The PDK used here is ASAP7 with modified .lib files: the timing, capacitance and power values were changed, while the .lef, .gds and wire RC files are unchanged. All results below are for the modified .lib, and differ from what the original PDK gives.

[src/rtl/life_pkg.sv]
// Shared types and constants for the Game-of-Life generation engine.
package life_pkg;

  // Engine sequencing states. A generation walks:
  // LD_LAST_RD/WT, LD_FIRST_RD/WT, (ROW_RD, ROW_WT, ROW_WR) x (HEIGHT-1),
  // LAST_WR, GEN_END.
  typedef enum logic [3:0] {
    ST_IDLE,
    ST_LD_LAST_RD,
    ST_LD_LAST_WT,
    ST_LD_FIRST_RD,
    ST_LD_FIRST_WT,
    ST_ROW_RD,
    ST_ROW_WT,
    ST_ROW_WR,
    ST_LAST_WR,
    ST_GEN_END
  } state_t;

  // Standard B3/S23 rule masks (bit n = neighbour count n).
  localparam logic [8:0] CONWAY_BIRTH   = 9'b000001000;
  localparam logic [8:0] CONWAY_SURVIVE = 9'b000001100;

  // Neighbour count spans 0..8, so it needs four bits to avoid aliasing 8 to 0.
  localparam int CNT_W = 4;

  // Zero-extend a single cell bit to the neighbour-count width.
  function automatic logic [CNT_W-1:0] bit_to_cnt(input logic b);
    return {{(CNT_W-1){1'b0}}, b};
  endfunction

endpackage

[src/rtl/life_row_next.sv]
// Combinational next-generation row from a three-row window.
// Column edges either wrap (torus) or read as dead cells.
module life_row_next
  import life_pkg::*;
#(
  parameter int WIDTH = 8,
  parameter int WRAP  = 1
) (
  input  logic [WIDTH-1:0] i_prev,
  input  logic [WIDTH-1:0] i_cur,
  input  logic [WIDTH-1:0] i_nxt,
  input  logic [8:0]       i_birth_mask,
  input  logic [8:0]       i_survive_mask,
  output logic [WIDTH-1:0] o_next
);

  // Each row padded with one halo cell on both sides; halo index k+1 is column k.
  logic [WIDTH+1:0] w_p;
  logic [WIDTH+1:0] w_c;
  logic [WIDTH+1:0] w_n;
  logic [CNT_W-1:0] w_cnt [WIDTH];

  assign w_p = {(WRAP != 0) ? i_prev[0] : 1'b0, i_prev, (WRAP != 0) ? i_prev[WIDTH-1] : 1'b0};
  assign w_c = {(WRAP != 0) ? i_cur[0]  : 1'b0, i_cur,  (WRAP != 0) ? i_cur[WIDTH-1]  : 1'b0};
  assign w_n = {(WRAP != 0) ? i_nxt[0]  : 1'b0, i_nxt,  (WRAP != 0) ? i_nxt[WIDTH-1]  : 1'b0};

  // Count the eight neighbours per column and apply the birth/survive rule.
  always_comb begin
    o_next = '0;
    w_cnt  = '{default: '0};
    for (int c = 0; c < WIDTH; c++) begin
      w_cnt[c] = bit_to_cnt(w_p[c]) + bit_to_cnt(w_p[c+1]) + bit_to_cnt(w_p[c+2])
               + bit_to_cnt(w_c[c])                        + bit_to_cnt(w_c[c+2])
               + bit_to_cnt(w_n[c]) + bit_to_cnt(w_n[c+1]) + bit_to_cnt(w_n[c+2]);
      o_next[c] = i_cur[c] ? i_survive_mask[w_cnt[c]] : i_birth_mask[w_cnt[c]];
    end
  end

endmodule

[src/rtl/life_gen_engine.sv]
// In-place Game-of-Life generation sequencer over a single-port row memory.
// Holds a sliding prev/cur/nxt window plus a copy of the original row 0,
// which is needed for the last row after row 0 has been overwritten.
// Handshake: start is accepted only while busy=0; busy stays high until the
// run ends, when done pulses together with the final gen_done and busy drops.
module life_gen_engine
  import life_pkg::*;
#(
  parameter int WIDTH  = 8,
  parameter int HEIGHT = 8,
  parameter int GEN_W  = 8,
  parameter int WRAP   = 1,
  parameter int AW     = $clog2(HEIGHT)
) (
  input  logic             ph1,
  input  logic             reset,
  input  logic             start,
  input  logic             stop,
  input  logic [GEN_W-1:0] gens,
  input  logic [8:0]       birth_mask,
  input  logic [8:0]       survive_mask,
  output logic             busy,
  output logic             gen_done,
  output logic             done,
  output logic [GEN_W-1:0] gen_cnt,
  output logic [AW-1:0]    mem_addr,
  output logic             mem_rd_en,
  input  logic [WIDTH-1:0] mem_rd_data,
  output logic             mem_wr_en,
  output logic [WIDTH-1:0] mem_wr_data,
  output state_t           o_dbg_state
);

  localparam logic [AW-1:0] LAST_ROW = AW'(HEIGHT - 1);
  localparam logic [AW-1:0] PEN_ROW  = AW'(HEIGHT - 2);

  state_t           r_state;
  state_t           w_state_nxt;
  logic [AW-1:0]    r_row;
  logic [WIDTH-1:0] r_prev;
  logic [WIDTH-1:0] r_cur;
  logic [WIDTH-1:0] r_nxt;
  logic [WIDTH-1:0] r_first;
  logic [8:0]       r_birth;
  logic [8:0]       r_survive;
  logic [GEN_W-1:0] r_gens;
  logic [GEN_W-1:0] r_gens_left;
  logic             r_stop_seen;
  logic             r_busy;
  logic             r_gen_done;
  logic             r_done;
  logic [GEN_W-1:0] r_gen_cnt;

  logic [WIDTH-1:0] w_below;
  logic [WIDTH-1:0] w_row_next;
  logic [AW-1:0]    w_addr;
  logic             w_rd_en;
  logic             w_wr_en;
  logic [WIDTH-1:0] w_wr_data;
  logic             w_more;

  // The last row's lower neighbour is the saved original row 0 (or dead rows).
  assign w_below = (r_state == ST_LAST_WR) ? ((WRAP != 0) ? r_first : '0) : r_nxt;

  life_row_next #(
    .WIDTH (WIDTH),
    .WRAP  (WRAP)
  ) u_row_next (
    .i_prev         (r_prev),
    .i_cur          (r_cur),
    .i_nxt          (w_below),
    .i_birth_mask   (r_birth),
    .i_survive_mask (r_survive),
    .o_next         (w_row_next)
  );

  // State register.
  always_ff @(posedge ph1) begin
    if (!reset) r_state <= ST_IDLE;
    else        r_state <= w_state_nxt;
  end

  // Next-state decode and memory command outputs.
  always_comb begin
    w_state_nxt = r_state;
    w_addr      = '0;
    w_rd_en     = 1'b0;
    w_wr_en     = 1'b0;
    w_wr_data   = '0;
    w_more      = 1'b0;
    case (r_state)
      ST_IDLE:        if (start) w_state_nxt = ST_LD_LAST_RD;
      ST_LD_LAST_RD: begin
        w_addr      = LAST_ROW;
        w_rd_en     = 1'b1;
        w_state_nxt = ST_LD_LAST_WT;
      end
      ST_LD_LAST_WT:  w_state_nxt = ST_LD_FIRST_RD;
      ST_LD_FIRST_RD: begin
        w_addr      = '0;
        w_rd_en     = 1'b1;
        w_state_nxt = ST_LD_FIRST_WT;
      end
      ST_LD_FIRST_WT: w_state_nxt = ST_ROW_RD;
      ST_ROW_RD: begin
        w_addr      = r_row + AW'(1);
        w_rd_en     = 1'b1;
        w_state_nxt = ST_ROW_WT;
      end
      ST_ROW_WT:      w_state_nxt = ST_ROW_WR;
      ST_ROW_WR: begin
        w_addr      = r_row;
        w_wr_en     = 1'b1;
        w_wr_data   = w_row_next;
        w_state_nxt = (r_row == PEN_ROW) ? ST_LAST_WR : ST_ROW_RD;
      end
      ST_LAST_WR: begin
        w_addr      = LAST_ROW;
        w_wr_en     = 1'b1;
        w_wr_data   = w_row_next;
        w_state_nxt = ST_GEN_END;
      end
      ST_GEN_END: begin
        // Counted run: continue unless this was the last one.
        // Free run: continue unless stop has been seen (including this cycle).
        if (r_gens != '0) w_more = (r_gens_left != GEN_W'(1));
        else              w_more = !(r_stop_seen || stop);
        w_state_nxt = w_more ? ST_LD_LAST_RD : ST_IDLE;
      end
      default:        w_state_nxt = ST_IDLE;
    endcase
  end

  // Window registers, run configuration, counters and status pulses.
  always_ff @(posedge ph1) begin
    if (!reset) begin
      r_row       <= '0;
      r_prev      <= '0;
      r_cur       <= '0;
      r_nxt       <= '0;
      r_first     <= '0;
      r_birth     <= '0;
      r_survive   <= '0;
      r_gens      <= '0;
      r_gens_left <= '0;
      r_stop_seen <= 1'b0;
      r_busy      <= 1'b0;
      r_gen_done  <= 1'b0;
      r_done      <= 1'b0;
      r_gen_cnt   <= '0;
    end else begin
      r_gen_done <= 1'b0;
      r_done     <= 1'b0;
      if (r_busy && stop) r_stop_seen <= 1'b1;
      case (r_state)
        ST_IDLE: begin
          if (start) begin
            r_gens      <= gens;
            r_gens_left <= gens;
            r_birth     <= birth_mask;
            r_survive   <= survive_mask;
            r_stop_seen <= 1'b0;
            r_busy      <= 1'b1;
            r_row       <= '0;
          end
        end
        ST_LD_LAST_WT:  r_prev <= (WRAP != 0) ? mem_rd_data : '0;
        ST_LD_FIRST_WT: begin
          r_cur   <= mem_rd_data;
          r_first <= mem_rd_data;
        end
        ST_ROW_WT:      r_nxt <= mem_rd_data;
        ST_ROW_WR: begin
          r_prev <= r_cur;
          r_cur  <= r_nxt;
          r_row  <= r_row + AW'(1);
        end
        ST_GEN_END: begin
          r_gen_done <= 1'b1;
          r_gen_cnt  <= r_gen_cnt + GEN_W'(1);
          r_row      <= '0;
          if (r_gens != '0) r_gens_left <= r_gens_left - GEN_W'(1);
          if (!w_more) begin
            r_done      <= 1'b1;
            r_busy      <= 1'b0;
            r_stop_seen <= 1'b0;
          end
        end
        default: ;
      endcase
    end
  end

  assign busy        = r_busy;
  assign gen_done    = r_gen_done;
  assign done        = r_done;
  assign gen_cnt     = r_gen_cnt;
  assign mem_addr    = w_addr;
  assign mem_rd_en   = w_rd_en;
  assign mem_wr_en   = w_wr_en;
  assign mem_wr_data = w_wr_data;
  assign o_dbg_state = r_state;

endmodule
[config.mk]
export PLATFORM = asap7
export DESIGN_NAME = life_gen_engine
export DESIGN_NICKNAME = d
export VERILOG_FILES = /design/src/rtl/life_pkg.sv /design/src/rtl/life_row_next.sv /design/src/rtl/life_gen_engine.sv
export SDC_FILE = /design/constraint.sdc
export NUM_CORES = 1
export LEC_CHECK = 0
export BUFFER_PORTS_ARGS = -buffer_cell BUFx2_ASAP7_75t_R
export CORE_MARGIN = 0.75
export CORE_UTILIZATION = 32
export CORNER = TC
export DETAILED_ROUTE_END_ITERATION = 12
export SYNTH_ARGS = -nofsm -noshare
export SYNTH_HDL_FRONTEND = slang
export SYNTH_SLANG_ARGS = --single-unit
export TC_NLDM_LIB_FILES = /design/modified/asap7sc7p5t_AO_RVT_TT_nldm_211120.lib /design/modified/asap7sc7p5t_INVBUF_RVT_TT_nldm_220122.lib /design/modified/asap7sc7p5t_OA_RVT_TT_nldm_211120.lib /design/modified/asap7sc7p5t_SIMPLE_RVT_TT_nldm_211120.lib /design/modified/asap7sc7p5t_SEQ_RVT_TT_nldm_220123.lib
export TNS_END_PERCENT = 100
[constraint.sdc]
# times in ps, capacitances in fF
create_clock -name ph1 -period 820 [get_ports ph1]
set_input_delay 82 -clock ph1 [delete_from_list [all_inputs] [get_ports ph1]]
set_output_delay 82 -clock ph1 [all_outputs]
set_load 0.5 [all_outputs]
[asap7_excerpts/config.mk]
# From asap7/config.mk (excerpt)
# A value set with ?= is a default, which the design's own settings replace.
export DONT_USE_CELLS          = *x1p*_ASAP7* *xp*_ASAP7*
export DONT_USE_CELLS          += SDF* ICG*
export IO_PLACER_H             ?= M4
export IO_PLACER_V             ?= M5
export PLACE_DENSITY ?= 0.60
export MIN_ROUTING_LAYER       ?= M2
export MIN_CLK_ROUTING_LAYER   ?= M4
export MAX_ROUTING_LAYER       ?= M7
[asap7_excerpts/tech.lef]
# From asap7/lef/asap7_tech_1x_201209.lef (excerpt)
LAYER M2
  TYPE ROUTING ;
  DIRECTION HORIZONTAL ;
  WIDTH 0.018 ;
  PITCH 0.045 0.036 ;
END M2
LAYER M3
  TYPE ROUTING ;
  DIRECTION VERTICAL ;
  PITCH 0.036 ;
  WIDTH 0.018 ;
END M3
LAYER M4
  TYPE ROUTING ;
  DIRECTION HORIZONTAL ;
  PITCH 0.048 ;
  WIDTH 0.024 ;
END M4
LAYER M5
  TYPE ROUTING ;
  DIRECTION VERTICAL ;
  PITCH 0.048 ;
  WIDTH 0.024 ;
END M5
LAYER M6
  TYPE ROUTING ;
  DIRECTION HORIZONTAL ;
  PITCH 0.064 ;
  WIDTH 0.032 ;
END M6
LAYER M7
  TYPE ROUTING ;
  DIRECTION VERTICAL ;
  PITCH 0.064 ;
  WIDTH 0.032 ;
  TYPE ROUTING ;
  DIRECTION VERTICAL ;
END M7
# From asap7/lef/asap7sc7p5t_28_R_1x_220121a.lef (excerpt)
SITE asap7sc7p5t
  CLASS CORE ;
  SIZE 0.054 BY 0.270 ;
END asap7sc7p5t
[asap7_excerpts/setRC.tcl]
# From asap7/setRC.tcl (excerpt)
# Resistance in kohm and capacitance in fF, per um of wire. Final timing uses extracted values instead.
set_layer_rc -layer M2 -resistance 4.62311E-02 -capacitance 1.84542E-01
set_layer_rc -layer M3 -resistance 3.63251E-02 -capacitance 1.53955E-01
set_layer_rc -layer M4 -resistance 2.03083E-02 -capacitance 1.89434E-01
set_layer_rc -layer M5 -resistance 1.93005E-02 -capacitance 1.71593E-01
set_layer_rc -layer M6 -resistance 1.18619E-02 -capacitance 1.76146E-01
set_layer_rc -layer M7 -resistance 1.25311E-02 -capacitance 1.47030E-01
set_wire_rc -signal -resistance 3.23151E-02 -capacitance 1.73323E-01
set_wire_rc -clock -resistance 5.13971E-02 -capacitance 1.44549E-01
[asap7_excerpts/modified/cells.lib]
/* modified .lib (not the original values) */
/* Excerpt of the modified library that the flow read. Cells: for some kinds of gate, the type with
   the most total area after synthesis. It also covers part of the worst setup path after layout.
   Some of that path's arcs have their delay table, with only the index points near the path's slews
   and loads. Of an arc's conditions, only those that set its delay on the path are kept. The other
   tables are samples, cut to their first index points. All files have the units and conditions of
   the first. Everything else is left out. */
/* /design/modified/asap7sc7p5t_AO_RVT_TT_nldm_211120.lib (modified) */
library (asap7sc7p5t_AO_RVT_TT_nldm_211120) {
  delay_model : table_lookup;
  capacitive_load_unit (1,ff);
  leakage_power_unit : "1pW";
  time_unit : "1ps";
  voltage_unit : "1V";
  input_threshold_pct_fall : 50;
  input_threshold_pct_rise : 50;
  nom_voltage : 0.7;
  output_threshold_pct_fall : 50;
  output_threshold_pct_rise : 50;
  slew_lower_threshold_pct_fall : 10;
  slew_lower_threshold_pct_rise : 10;
  slew_upper_threshold_pct_fall : 90;
  slew_upper_threshold_pct_rise : 90;
  lu_table_template (delay_template_7x7_x1) {
    variable_1 : input_net_transition;
    variable_2 : total_output_net_capacitance;
  }
  cell (AO21x1_ASAP7_75t_R) {
    area : 0.08748;
    leakage_power () {
      value : 81.2931;
    }
    pin (Y) {
      direction : output;
      function : "(A1 * A2) + (B)";
    }
    pin (A1) {
      direction : input;
      capacitance : 0.733953;
    }
    pin (A2) {
      direction : input;
      capacitance : 0.752426;
    }
    pin (B) {
      direction : input;
      capacitance : 0.753373;
    }
  }
  cell (AO21x2_ASAP7_75t_R) {
    area : 0.10206;
    pin (Y) {
      direction : output;
      function : "(A1 * A2) + (B)";
      timing () {
        related_pin : "A1";
        timing_sense : positive_unate;
        timing_type : combinational;
        cell_fall (delay_template_7x7_x1) {
          index_1 ("10, 20, 40");
          index_2 ("5.76, 11.52");
          values ( \
            "43.2991, 55.8058", \
            "47.3795, 59.8947", \
            "55.076, 67.648" \
          );
        }
      }
    }
    pin (A1) {
      direction : input;
      capacitance : 0.734367;
    }
    pin (A2) {
      direction : input;
      capacitance : 0.754776;
    }
    pin (B) {
      direction : input;
      capacitance : 0.755629;
    }
  }
}
/* /design/modified/asap7sc7p5t_INVBUF_RVT_TT_nldm_220122.lib (modified) */
library (asap7sc7p5t_INVBUF_RVT_TT_nldm_211120) {
  lu_table_template (delay_template_7x7_x1) {
    variable_1 : input_net_transition;
    variable_2 : total_output_net_capacitance;
  }
  cell (BUFx2_ASAP7_75t_R) {
    area : 0.0729;
    leakage_power () {
      value : 68.213;
    }
    pin (Y) {
      direction : output;
      function : "A";
    }
    pin (A) {
      direction : input;
      capacitance : 0.667849;
    }
  }
  cell (BUFx3_ASAP7_75t_R) {
    area : 0.08748;
    pin (Y) {
      direction : output;
      function : "A";
      timing () {
        related_pin : "A";
        timing_sense : positive_unate;
        timing_type : combinational;
        cell_fall (delay_template_7x7_x1) {
          index_1 ("20, 40, 80, 160");
          index_2 ("2.88, 5.76, 11.52");
          values ( \
            "22.5399, 26.0147, 32.0628", \
            "28.4186, 32.0086, 38.2372", \
            "36.5561, 40.3556, 46.7972", \
            "47.7778, 51.8924, 58.5828" \
          );
        }
      }
    }
    pin (A) {
      direction : input;
      capacitance : 0.786987;
    }
  }
  cell (INVx1_ASAP7_75t_R) {
    area : 0.04374;
    leakage_power () {
      value : 35.8112;
    }
    pin (Y) {
      direction : output;
      function : "!A";
      timing () {
        related_pin : "A";
        timing_sense : negative_unate;
        timing_type : combinational;
        cell_rise (delay_template_7x7_x1) {
          index_1 ("40, 80, 160");
          index_2 ("0.72, 1.44, 2.88, 5.76");
          values ( \
            "12.2381, 16.1449, 22.0242, 31.1703", \
            "16.4454, 21.9362, 30.2177, 42.3693", \
            "22.2809, 29.8777, 41.3876, 58.3212" \
          );
        }
      }
    }
    pin (A) {
      direction : input;
      capacitance : 0.8617;
    }
  }
}
/* /design/modified/asap7sc7p5t_OA_RVT_TT_nldm_211120.lib (modified) */
library (asap7sc7p5t_OA_RVT_TT_nldm_211120) {
  lu_table_template (delay_template_7x7_x1) {
    variable_1 : input_net_transition;
    variable_2 : total_output_net_capacitance;
  }
  power_lut_template (power_template_7x7_x1) {
    variable_1 : input_transition_time;
    variable_2 : total_output_net_capacitance;
  }
  cell (OA211x2_ASAP7_75t_R) {
    area : 0.11664;
    leakage_power () {
      value : 137.848;
    }
    pin (Y) {
      direction : output;
      function : "(A1 * B * C) + (A2 * B * C)";
      timing () {
        related_pin : "B";
        timing_sense : positive_unate;
        timing_type : combinational;
        when : "(A1 * A2 * C)";
        cell_fall (delay_template_7x7_x1) {
          index_1 ("10, 20");
          index_2 ("1.44, 2.88");
          values ( \
            "30.5734, 33.9288", \
            "33.3127, 36.652" \
          );
        }
      }
      internal_power () {
        related_pin : "C";
        when : "(!A1 * A2 * B)";
        rise_power (power_template_7x7_x1) {
          index_1 ("5, 10, 20");
          index_2 ("1.44, 2.88, 5.76");
          values ( \
            "0.195223, 0.201635, 0.209828", \
            "0.193178, 0.199735, 0.208491", \
            "0.191722, 0.197776, 0.206005" \
          );
        }
      }
    }
    pin (A1) {
      direction : input;
      capacitance : 0.610115;
    }
    pin (A2) {
      direction : input;
      capacitance : 0.646135;
    }
    pin (B) {
      direction : input;
      capacitance : 0.492265;
    }
    pin (C) {
      direction : input;
      capacitance : 0.505567;
    }
  }
}
/* /design/modified/asap7sc7p5t_SIMPLE_RVT_TT_nldm_211120.lib (modified) */
library (asap7sc7p5t_SIMPLE_RVT_TT_nldm_211120) {
  lu_table_template (delay_template_7x7_x1) {
    variable_1 : input_net_transition;
    variable_2 : total_output_net_capacitance;
  }
  power_lut_template (power_template_7x7_x1) {
    variable_1 : input_transition_time;
    variable_2 : total_output_net_capacitance;
  }
  cell (AND2x2_ASAP7_75t_R) {
    area : 0.08748;
    leakage_power () {
      value : 97.3609;
    }
    pin (Y) {
      direction : output;
      function : "(A * B)";
    }
    pin (A) {
      direction : input;
      capacitance : 0.613824;
    }
    pin (B) {
      direction : input;
      capacitance : 0.668429;
    }
  }
  cell (AND4x1_ASAP7_75t_R) {
    area : 0.10206;
    pin (Y) {
      direction : output;
      function : "(A * B * C * D)";
      timing () {
        related_pin : "A";
        timing_sense : positive_unate;
        timing_type : combinational;
        cell_fall (delay_template_7x7_x1) {
          index_1 ("5, 10, 20");
          index_2 ("0.72, 1.44, 2.88");
          values ( \
            "13.8846, 16.514, 21.3267", \
            "15.724, 18.3738, 23.2036", \
            "19.0539, 21.7052, 26.5461" \
          );
        }
      }
    }
    pin (A) {
      direction : input;
      capacitance : 0.755167;
    }
    pin (B) {
      direction : input;
      capacitance : 0.701702;
    }
    pin (C) {
      direction : input;
      capacitance : 0.697616;
    }
    pin (D) {
      direction : input;
      capacitance : 0.721079;
    }
  }
  cell (FAx1_ASAP7_75t_R) {
    area : 0.20412;
    leakage_power () {
      value : 148.532;
    }
    pin (CON) {
      direction : output;
      function : "(!A * !B) + (!A * !CI) + (!B * !CI)";
      timing () {
        related_pin : "CI";
        timing_sense : negative_unate;
        timing_type : combinational;
        when : "(A * !B)";
        cell_fall (delay_template_7x7_x1) {
          index_1 ("10, 20");
          index_2 ("0.72, 1.44, 2.88");
          values ( \
            "18.4638, 23.4793, 33.303", \
            "22.0958, 27.1429, 37.0774" \
          );
        }
      }
    }
    pin (SN) {
      direction : output;
      function : "(A * B * !CI) + (A * !B * CI) + (!A * B * CI) + (!A * !B * !CI)";
    }
    pin (A) {
      direction : input;
      capacitance : 1.73561;
    }
    pin (B) {
      direction : input;
      capacitance : 1.89687;
    }
    pin (CI) {
      direction : input;
      capacitance : 1.41974;
    }
  }
  cell (NAND2x1_ASAP7_75t_R) {
    area : 0.08748;
    leakage_power () {
      value : 41.056;
    }
    pin (Y) {
      direction : output;
      function : "(!A) + (!B)";
      timing () {
        related_pin : "B";
        timing_sense : negative_unate;
        timing_type : combinational;
        cell_fall (delay_template_7x7_x1) {
          index_1 ("40, 80");
          index_2 ("1.44, 2.88");
          values ( \
            "13.6884, 18.7654", \
            "17.3242, 24.3165" \
          );
        }
      }
      internal_power () {
        related_pin : "B";
        rise_power (power_template_7x7_x1) {
          index_1 ("5, 10, 20");
          index_2 ("0.72, 1.44");
          values ( \
            "0.234613, 0.243946", \
            "0.225383, 0.232695", \
            "0.216252, 0.221816" \
          );
        }
      }
    }
    pin (A) {
      direction : input;
      capacitance : 1.37635;
    }
    pin (B) {
      direction : input;
      capacitance : 1.37656;
    }
  }
  cell (NOR2x1_ASAP7_75t_R) {
    area : 0.08748;
    leakage_power () {
      value : 45.1345;
    }
    pin (Y) {
      direction : output;
      function : "(!A * !B)";
      timing () {
        related_pin : "A";
        timing_sense : negative_unate;
        timing_type : combinational;
        cell_rise (delay_template_7x7_x1) {
          index_1 ("5, 10, 20");
          index_2 ("0.72, 1.44");
          values ( \
            "7.12204, 9.27502", \
            "8.27587, 10.4459", \
            "10.1078, 12.5224" \
          );
        }
      }
    }
    pin (A) {
      direction : input;
      capacitance : 1.19162;
    }
    pin (B) {
      direction : input;
      capacitance : 1.21044;
    }
  }
  cell (OR3x1_ASAP7_75t_R) {
    area : 0.08748;
    leakage_power () {
      value : 50.3811;
    }
    pin (Y) {
      direction : output;
      function : "(A) + (B) + (C)";
      timing () {
        related_pin : "C";
        timing_sense : positive_unate;
        timing_type : combinational;
        cell_fall (delay_template_7x7_x1) {
          index_1 ("5, 10, 20");
          index_2 ("0.72, 1.44, 2.88, 5.76");
          values ( \
            "34.9507, 39.4196, 46.8466, 59.7125", \
            "36.3425, 40.8385, 48.2763, 61.1044", \
            "38.9531, 43.4429, 50.8499, 63.7199" \
          );
        }
      }
    }
    pin (A) {
      direction : input;
      capacitance : 0.579679;
    }
    pin (B) {
      direction : input;
      capacitance : 0.542001;
    }
    pin (C) {
      direction : input;
      capacitance : 0.542281;
    }
  }
  cell (XOR2x2_ASAP7_75t_R) {
    area : 0.16038;
    leakage_power () {
      value : 124.433;
    }
    pin (Y) {
      direction : output;
      function : "(A * !B) + (!A * B)";
      timing () {
        related_pin : "A";
        timing_sense : positive_unate;
        timing_type : combinational;
        when : "!B";
        cell_rise (delay_template_7x7_x1) {
          index_1 ("5, 10, 20");
          index_2 ("1.44, 2.88");
          values ( \
            "23.9652, 28.0296", \
            "25.2202, 29.2818", \
            "27.5473, 31.5899" \
          );
        }
      }
    }
    pin (A) {
      direction : input;
      capacitance : 0.884004;
    }
    pin (B) {
      direction : input;
      capacitance : 0.93315;
    }
  }
}
/* /design/modified/asap7sc7p5t_SEQ_RVT_TT_nldm_220123.lib (modified) */
library (asap7sc7p5t_SEQ_RVT_TT_nldm_220123) {
  lu_table_template (delay_template_7x7) {
    variable_1 : input_net_transition;
    variable_2 : total_output_net_capacitance;
  }
  power_lut_template (passive_power_template_7x1) {
    variable_1 : input_transition_time;
  }
  cell (DFFHQNx1_ASAP7_75t_R) {
    area : 0.2916;
    leakage_power () {
      value : 117.166;
    }
    pin (QN) {
      direction : output;
      function : "IQN";
    }
    pin (CLK) {
      direction : input;
      capacitance : 0.655136;
      internal_power () {
        when : "(!D * !QN)";
        fall_power (passive_power_template_7x1) {
          index_1 ("5, 10");
          values ( \
            "1.03291, 1.02673" \
          );
        }
      }
    }
    pin (D) {
      direction : input;
      capacitance : 0.771174;
    }
    ff (IQN,IQNN) {
      clocked_on : "CLK";
      next_state : "!D";
    }
  }
  cell (DFFHQNx2_ASAP7_75t_R) {
    area : 0.30618;
    pin (QN) {
      direction : output;
      function : "IQN";
      timing () {
        related_pin : "CLK";
        timing_sense : non_unate;
        timing_type : rising_edge;
        cell_rise (delay_template_7x7) {
          index_1 ("10, 20, 40");
          index_2 ("5.76, 11.52");
          values ( \
            "70.4949, 84.8516", \
            "73.7333, 88.09", \
            "79.159, 93.5136" \
          );
        }
      }
    }
    pin (CLK) {
      direction : input;
      capacitance : 0.655305;
    }
    pin (D) {
      direction : input;
      capacitance : 0.77146;
    }
    ff (IQN,IQNN) {
      clocked_on : "CLK";
      next_state : "!D";
    }
  }
}
The following results are with the modified .lib, not the original.
# [Word-level counts from Yosys, hierarchy flattened]
# Cells that the tools add are included.
[classes] multipliers=0 addsub=59 shifts=0 n_mux=68 eq_ne=14 div=0 reduce_logical=17 n_lt_le_gt_ge=8 bitwise=0
[op_table] operator="adder 4 x 1 -> 4 bit" n=48
[op_table] operator="binary-select mux 1 bit (select 4 bit)" n=16
[op_table] operator="one-hot mux 8 bit (2 select lines)" n=3
[op_table] operator="less-than comparator 4 x 5 -> 1 bit (second input constant)" n=8
[op_table] operator="one-hot mux 4 bit (10 select lines)" n=1
[op_table] operator="2-to-1 mux 1 bit" n=37
[op_table] operator="2-to-1 mux 8 bit" n=4
[op_table] operator="one-hot mux 3 bit (3 select lines)" n=2
[op_table] operator="adder 1 x 1 -> 2 bit" n=8
[op_table] operator="== test 4 x 3 -> 1 bit (second input constant)" n=4
[op_table] operator="adder 8 x 1 -> 8 bit (second input constant)" n=1
[op_table] operator="== test 4 x 2 -> 1 bit (second input constant)" n=2
[op_table] operator="== test 4 bit (second input constant)" n=2
[op_table] operator="2-to-1 mux 4 bit" n=2
[op_table] operator="inequality test 8 x 1 -> 1 bit (second input constant)" n=1
[op_table] operator="nonzero test 8 bit" n=1
[op_table] operator="subtractor 8 x 1 -> 8 bit (second input constant)" n=1
[op_table] operator="inequality test 2 bit (second input constant)" n=3
[op_table] operator="AND reduction 2 bit" n=3
[op_table] operator="AND reduction 3 bit" n=2
[op_table] operator="nonzero test 2 bit" n=3
[op_table] operator="== test 4 x 1 -> 1 bit (second input constant)" n=1
[op_table] operator="logical NOT 4 bit" n=1
[op_table] operator="one-hot mux 1 bit (2 select lines)" n=2
[op_table] operator="other kinds (9)" n=10
[totals] elab_cells=181 regBits=85 output_inout_bits=28 mem_bits_ro=0 input_bits=38 mem_count=0 ramBits=0 latchBits=0

# [Longest topological paths before layout]
[logic_depth] ltp_word=11 ltp_mapped=18 depth_no_buf=15

# [Cells and area by module]
# Synthesis repeated with hierarchy kept, for this count alone.
[hier_totals] hier_cells=974 hier_area_um2=108.504
[by_module_without_submodules] module="life_gen_engine" n_inst=1 seq_area_each_um2=24.786 cells_per_inst=479 area_per_inst_um2=60.361
[by_module_without_submodules] module="life_row_next" n_inst=1 seq_area_each_um2=0.000 cells_per_inst=495 area_per_inst_um2=48.143

# [Least setup slack after synthesis]
# Ideal clock, no wire load.
[synth_timing] kind="register to output" start="reg r_prev[2]" end="out mem_wr_data[1]" n_path_buf=1 path_stages_with_launch=12 required_time_ps=738.0 setup_slack_ps=63.9 arrival_ps=674.1 cell_sequence="DFFHQNx1 > FAx1 > XNOR2x2 > FAx1 > INVx1 > FAx1 > BUFx2 > AO21x1 > AND5x1 > OR4x1 > OA21x2 > OR3x1"
[synth_between] elab_chain_cells=10 word_cells_on_any_way=12 cone_classes="6 x add/sub; 6 x mux"
[synth_rtl] element="start: declaration" line="life_gen_engine.sv:40" source="logic [WIDTH-1:0] r_prev;"
[synth_rtl] element="start signal: assignment" line="life_gen_engine.sv:167" source="ST_LD_LAST_WT: r_prev <= (WRAP != 0) ? mem_rd_data : '0;"
[synth_rtl] element="start signal: assignment" line="life_gen_engine.sv:174" source="r_prev <= r_cur;"
[synth_rtl] element="adder 4 x 1 -> 4 bit *" line="life_row_next.sv:32" source="w_cnt[c] = bit_to_cnt(w_p[c]) + bit_to_cnt(w_p[c+1]) + bit_to_cnt(w_p[c+2])"
[synth_rtl] element="adder 4 x 1 -> 4 bit * (2 in a row)" line="life_row_next.sv:33" source="+ bit_to_cnt(w_c[c]) + bit_to_cnt(w_c[c+2])"
[synth_rtl] element="adder 4 x 1 -> 4 bit * (3 in a row)" line="life_row_next.sv:34" source="+ bit_to_cnt(w_n[c]) + bit_to_cnt(w_n[c+1]) + bit_to_cnt(w_n[c+2]);"
[synth_rtl] element="binary-select mux 1 bit (select 4 bit)" line="life_row_next.sv:35" source="o_next[c] = i_cur[c] ? i_survive_mask[w_cnt[c]] : i_birth_mask[w_cnt[c]];"
[synth_rtl] element="2-to-1 mux 1 bit (not written as such)" line="life_row_next.sv:35"
[synth_rtl] element="2-to-1 mux 1 bit *" line="life_row_next.sv:35"
[synth_rtl] element="2-to-1 mux 8 bit *" line="life_gen_engine.sv:91" source="case (r_state)"
[synth_rtl] element="end: declaration" line="life_gen_engine.sv:30" source="output logic [WIDTH-1:0] mem_wr_data,"
# Mark *: on every way between the ends. The rest lies on a longest branch, timed or not. The select of a mux whose other input is x is not followed.

# [Worst setup path after layout]
[layout_timing] start="reg r_state[2], in the netlist o_dbg_state[2]" end="out mem_wr_data[7]"
[layout_between] elab_chain_cells=9 word_cells_on_any_way=13 cone_classes="3 x add/sub; 2 x eq/ne; 7 x mux; 1 x reduce/logical"
[layout_rtl] element="start: declaration" line="life_gen_engine.sv:37" source="state_t r_state;"
[layout_rtl] element="start signal: assignment" line="life_gen_engine.sv:80" source="else r_state <= w_state_nxt;"
[layout_rtl] element="== test 4 bit" line="life_gen_engine.sv:63, life_gen_engine.sv:91"
[layout_rtl] element="2-to-1 mux 8 bit" line="life_gen_engine.sv:63" source="assign w_below = (r_state == ST_LAST_WR) ? ((WRAP != 0) ? r_first : '0) : r_nxt;"
[layout_rtl] element="adder 4 x 1 -> 4 bit (3 in a row)" line="life_row_next.sv:34"
[layout_rtl] element="binary-select mux 1 bit (select 4 bit)" line="life_row_next.sv:35"
[layout_rtl] element="2-to-1 mux 1 bit (not written as such)" line="life_row_next.sv:35"
[layout_rtl] element="2-to-1 mux 1 bit" line="life_row_next.sv:35"
[layout_rtl] element="2-to-1 mux 8 bit *" line="life_gen_engine.sv:91"
# Marks and branches as above.

# [Cells and area after synthesis, for the excerpt's cell types]
[synth_cell_usage] cell_type="DFFHQNx1" n=85 total_area_um2=24.786
[synth_cell_usage] cell_type="OA211x2" n=98 total_area_um2=11.431
[synth_cell_usage] cell_type="NAND2x1" n=87 total_area_um2=7.611
[synth_cell_usage] cell_type="AO21x1" n=72 total_area_um2=6.299
[synth_cell_usage] cell_type="AND2x2" n=65 total_area_um2=5.686
[synth_cell_usage] cell_type="FAx1" n=24 total_area_um2=4.899
[synth_cell_usage] cell_type="INVx1" n=105 total_area_um2=4.593
[synth_cell_usage] cell_type="BUFx2" n=59 total_area_um2=4.301
[synth_cell_usage] cell_type="NOR2x1" n=39 total_area_um2=3.412
[synth_cell_usage] cell_type="OR3x1" n=30 total_area_um2=2.624
[synth_cell_usage] cell_type="XOR2x2" n=14 total_area_um2=2.245
[synth_cell_usage] cell_type="AND4x1" n=14 total_area_um2=1.429
[synth_cell_usage] cell_type="BUFx3" n=4 total_area_um2=0.350
[synth_cell_usage] cell_type="AO21x2" n=2 total_area_um2=0.204
[synth_cell_usage] cell_type="types not in the excerpt (23)" n=214 total_area_um2=25.238
[synth_cell_usage] cell_type="all cells" n=912 total_area_um2=105.107

# [Cell delays on the worst setup path of the routed design]
# With extracted wires. A load is pins plus wire; the timer also models wire resistance, so a delay can differ from the table's value at that load.
[layout_launch] kind="register to output" launch_clock_arrival_ps=66.6
[layout_path_arcs] cell_type="DFFHQNx2" pins="CLK to QN" edge_in_out="rise to rise" wire_delay_in_ps=0.0 in_slew_ps=31.3 fanout=6 output_load_fF=5.93 cell_delay_ps=77.0 out_arrival_ps=143.6
[layout_path_arcs] cell_type="NAND2x1" pins="B to Y" edge_in_out="rise to fall" wire_delay_in_ps=0.6 in_slew_ps=42.7 fanout=2 output_load_fF=1.52 cell_delay_ps=14.2 out_arrival_ps=158.4
[layout_path_arcs] cell_type="OR3x1" pins="C to Y" edge_in_out="fall to fall" wire_delay_in_ps=0.1 in_slew_ps=16.7 fanout=2 output_load_fF=1.88 cell_delay_ps=44.8 out_arrival_ps=203.3
[layout_path_arcs] cell_type="BUFx3" pins="A to Y" edge_in_out="fall to fall" wire_delay_in_ps=0.1 in_slew_ps=25.7 fanout=9 output_load_fF=10.53 cell_delay_ps=31.8 out_arrival_ps=235.3
[layout_path_arcs] cell_type="AO21x1" pins="A2 to Y" edge_in_out="fall to fall" wire_delay_in_ps=1.6 in_slew_ps=28.8 fanout=2 output_load_fF=2.33 cell_delay_ps=39.4 out_arrival_ps=276.3
[layout_path_arcs] cell_type="BUFx3" pins="A to Y" edge_in_out="fall to fall" wire_delay_in_ps=0.1 in_slew_ps=26.4 fanout=2 output_load_fF=3.61 cell_delay_ps=25.0 out_arrival_ps=301.4
[layout_path_arcs] cell_type="FAx1" pins="A to CON" edge_in_out="fall to rise" wire_delay_in_ps=0.7 in_slew_ps=13.1 fanout=2 output_load_fF=2.10 cell_delay_ps=38.4 out_arrival_ps=340.5
[layout_path_arcs] cell_type="FAx1" pins="CON to SN" edge_in_out="rise to fall" wire_delay_in_ps=0.0 in_slew_ps=76.0 fanout=1 output_load_fF=0.94 cell_delay_ps=29.6 out_arrival_ps=370.1
[layout_path_arcs] cell_type="INVx1" pins="A to Y" edge_in_out="fall to rise" wire_delay_in_ps=0.1 in_slew_ps=40.8 fanout=1 output_load_fF=1.54 cell_delay_ps=16.6 out_arrival_ps=386.8
[layout_path_arcs] cell_type="FAx1" pins="CI to CON" edge_in_out="rise to fall" wire_delay_in_ps=0.1 in_slew_ps=19.0 fanout=1 output_load_fF=0.84 cell_delay_ps=22.6 out_arrival_ps=409.5
[layout_path_arcs] cell_type="BUFx3" pins="A to Y" edge_in_out="fall to fall" wire_delay_in_ps=0.0 in_slew_ps=42.2 fanout=4 output_load_fF=3.34 cell_delay_ps=29.3 out_arrival_ps=438.9
[layout_path_arcs] cell_type="OR3x1" pins="A to Y" edge_in_out="fall to fall" wire_delay_in_ps=0.3 in_slew_ps=12.5 fanout=2 output_load_fF=2.40 cell_delay_ps=43.8 out_arrival_ps=483.0
[layout_path_arcs] cell_type="AO21x2" pins="A1 to Y" edge_in_out="fall to fall" wire_delay_in_ps=0.1 in_slew_ps=29.9 fanout=7 output_load_fF=7.77 cell_delay_ps=55.1 out_arrival_ps=538.2
[layout_path_arcs] cell_type="AO21x1" pins="A2 to Y" edge_in_out="fall to fall" wire_delay_in_ps=1.2 in_slew_ps=42.2 fanout=1 output_load_fF=0.56 cell_delay_ps=34.7 out_arrival_ps=574.0
[layout_path_arcs] cell_type="OA211x2" pins="B to Y" edge_in_out="fall to fall" wire_delay_in_ps=0.0 in_slew_ps=11.9 fanout=1 output_load_fF=0.71 cell_delay_ps=29.4 out_arrival_ps=603.4
[layout_path_arcs] cell_type="OR4x1" pins="D to Y" edge_in_out="fall to fall" wire_delay_in_ps=0.1 in_slew_ps=10.7 fanout=1 output_load_fF=0.95 cell_delay_ps=48.8 out_arrival_ps=652.3
[layout_path_arcs] cell_type="AND4x1" pins="A to Y" edge_in_out="fall to fall" wire_delay_in_ps=0.1 in_slew_ps=19.7 fanout=1 output_load_fF=0.87 cell_delay_ps=19.5 out_arrival_ps=671.9
[layout_path_arcs] cell_type="AO21x1" pins="B to Y" edge_in_out="fall to fall" wire_delay_in_ps=0.1 in_slew_ps=9.5 fanout=1 output_load_fF=0.91 cell_delay_ps=28.1 out_arrival_ps=700.1
[layout_path_arcs] cell_type="BUFx2" pins="A to Y" edge_in_out="fall to fall" wire_delay_in_ps=0.1 in_slew_ps=13.8 fanout=1 output_load_fF=0.81 cell_delay_ps=18.8 out_arrival_ps=719.0
[layout_path_end] arrival_ps=719.1 required_time_ps=738.0 setup_slack_ps=18.9

The following results are with the modified .lib, not the original.
==> impl_metrics.yaml <==
status:
  status: "complete, no violations"
cts:
  clock_sinks: 85
  cts_buffers: 9
  cts.clk_slew.worst_paths_ps: 31
  clock_latency_ps: 69
  cts_tree: "built"
  htree_levels: 3
  clk_path_buf_depth: 2
  ctsHoldBuffers: 0
  cts_root_buffer: "BUFx4"
drt:
  drt_first_pass_iters: 4
  vias: 8620
  route.detailed.wl_per_inst_um: 2.42
  drt_iter0_drc: 313
  vias_per_cell: 7.70
  routed_wirelength_mm: 2.71
  ant_nets: 0
  drt_drc_violations_left: 0
pwr:
  p_leak_nw: 69.0
  powerDensity_mw_per_mm2: 5660
  vdd_drop_max_mv: 1.53
logic_synthesis:
  synth-main-ff-cell: "DFFHQNx1"
  async_flop_share_pct: 0
  synth.ff_latch_count: 85
  syn_area_per_cell_sq_um: 0.115
  postSynthCellCount: 912
  yosysSeqAreaShare_pct: 23.6
  yosysWarningCount: 1
  yosys.area.top_type: "DFFHQNx1"
  synth_top_area_share_pct: 23.6
  synth_cell_types: 37
  synth_area_sq_um: 105
  synthesis.nets: 974
  synth.area.top_cells: "DFFHQNx1 (24%), OA211x2 (11%), NAND2x1 (7.2%)"
sta:
  setup_viol: 0
  report.final.slew_viol_count: 0
  finClkSkew_ps: 6.91
  finalCritPeriodShare_pct: 97.7
  setup_ws_ps: 18.9
  hold_viol: 0
  worst_pin_slew_ps: 246
  rsz0062_at_grt: "true"
  min_period_ps: 801
  fmax_mhz: 1250
  finalSetupTns_ps: 0
  relSlewSlack_pct: 23.0
layout:
  final_core_util_pct: 36.0
  layout-drive-gt1-share_pct: 40.7
  fin_nets: 1045
  antenna_cells: 0
  design_area_sq_um: 116
  final_cells: 1120
  fillers: 1599
  most-common-layout-cells: "INVx1 (105), OA211x2 (98), NAND2x1 (86)"
  area_delta_synth_final_pct: 10.5
  top_regs: "r_birth (9), r_survive (9)"
  final_common_cell: "INVx1"
worst_setup_path:
  path_max_fanout: 9
  crit_arrival_ps: 719
  required_ps: 738
  cp-end-kind: "output port"
  path_class: "flip-flop to output port"
  critPathLaunchType: "flip-flop"
place:
  dp_hpwl_mm: 1.99
  pre_cts_slack_ps: 11.9
  dp.cells: 1082
  gp_congestion: 0.577
  placed_area_sq_um: 112
  io_buffers: 65
global_route:
  grt_pass1_vias: 7684
  grt_max_degree: 70
  grt_overflow: 0
  grt_pass1_wl_mm: 4.08
  grt_usage_pct: 8.45
floorplanning:
  core-area_sq_um: 322
  boundaryPins: 66
  start_util_pct: 32.6
  rows: 66
  dieArea_sq_um: 385
  die_w_um: 19.6
  die_y_um: 19.6
run:
  maxCapViolations: 0
hold_path:
  min_path_type: "input port to flip-flop"
where the power goes:
group / internal (mW) / leakage, nW / switching (mW)
Combinational: 0.158 / 58.2 / 0.139
Clock: 0.0343 / 0.988 / 0.0592
Sequential: 0.247 / 9.76 / 0.0197
metrics by stage:
step	hold slack (ps)	total power [mW]
final	35.3	0.657
after global placement	68.3	0.562
after detailed placement	67.1	0.564
after CTS	31.8	0.652
after global routing	30.1	0.673
after floorplan	65.9	0.534
cell usage after synthesis, types with 9 or more instances:
cell type,instances
AND3x1,30
DFFHQNx1,85
AND4x1,14
OAI21x1,21
AOI21x1,15
INVx1,105
OR3x1,30
OR4x1,17
XNOR2x2,9
AOI211x1,9
BUFx2,59
OA211x2,98
NAND2x1,87
NOR2x1,39
AO21x1,72
OA21x2,31
FAx1,24
XOR2x2,14
OR2x2,25
AND2x2,65
AO221x1,17
path summary, 6_finish.rpt:
kind	cells past startpoint	slack [ps]	startpoint	endpoint
worst max-delay path	17	19	o_dbg_state[2]	mem_wr_data[7]
worst min-delay path	2	35	survive_mask[6]	r_survive[6]
worst max register to register	8	389	o_dbg_state[1]	gen_cnt[7]
worst min register to register	2	68	r_stop_seen	r_stop_seen
timing repair:
action / 4_1_cts / 5_1_grt
setup buffers: 5 / 17
pin swaps: 2 / 9
setup endpoints to repair: 5 / 5
cloned: 0 / 0
gates resized for setup: 3 / 6
cell families after synthesis:
family / Yosys count / synth area share, %
AO/OA/AOI/OAI: 286 / 31.0
XOR/XNOR: 24 / 3.68
adder cells (fa/ha/maj): 25 / 4.79
buffers and inverters: 169 / 8.85
flip-flops: 85 / 23.6
AND/OR/NAND/NOR: 323 / 28.1
cell type report:
type	instances	area (sq um)	share of cell area (%)
Sequential cell	85	24.9	21.4
Tap cell	132	3.85	3.31
Clock buffer	12	1.18	1.02
Clock inverter	4	0.583	0.502
Inverter	106	4.65	4.01
Multi-Input combinational cell	658	71.1	61.2
Timing Repair Buffer	123	9.93	8.55
metal layers:
metal / wire [um] / GRT usage (%)
M4: 237 / 2.50
M5: 49 / 1.50
M6: 0 / 0
M7: 0 / 0
M3: 1350 / 17.3
M2: 1070 / 19.6
critical path, stage by stage, from the launching register on:
cell,delay [ps]
DFFHQNx2,77
NAND2x1,14
OR3x1,45
BUFx3,32
AO21x1,39
BUFx3,25
FAx1,68
INVx1,17
FAx1,23
BUFx3,29
OR3x1,44
AO21x2,55
AO21x1,35
OA211x2,29
OR4x1,49
AND4x1,19
AO21x1,28
BUFx2,19
Note: power is estimated with default switching activity, not from simulation.
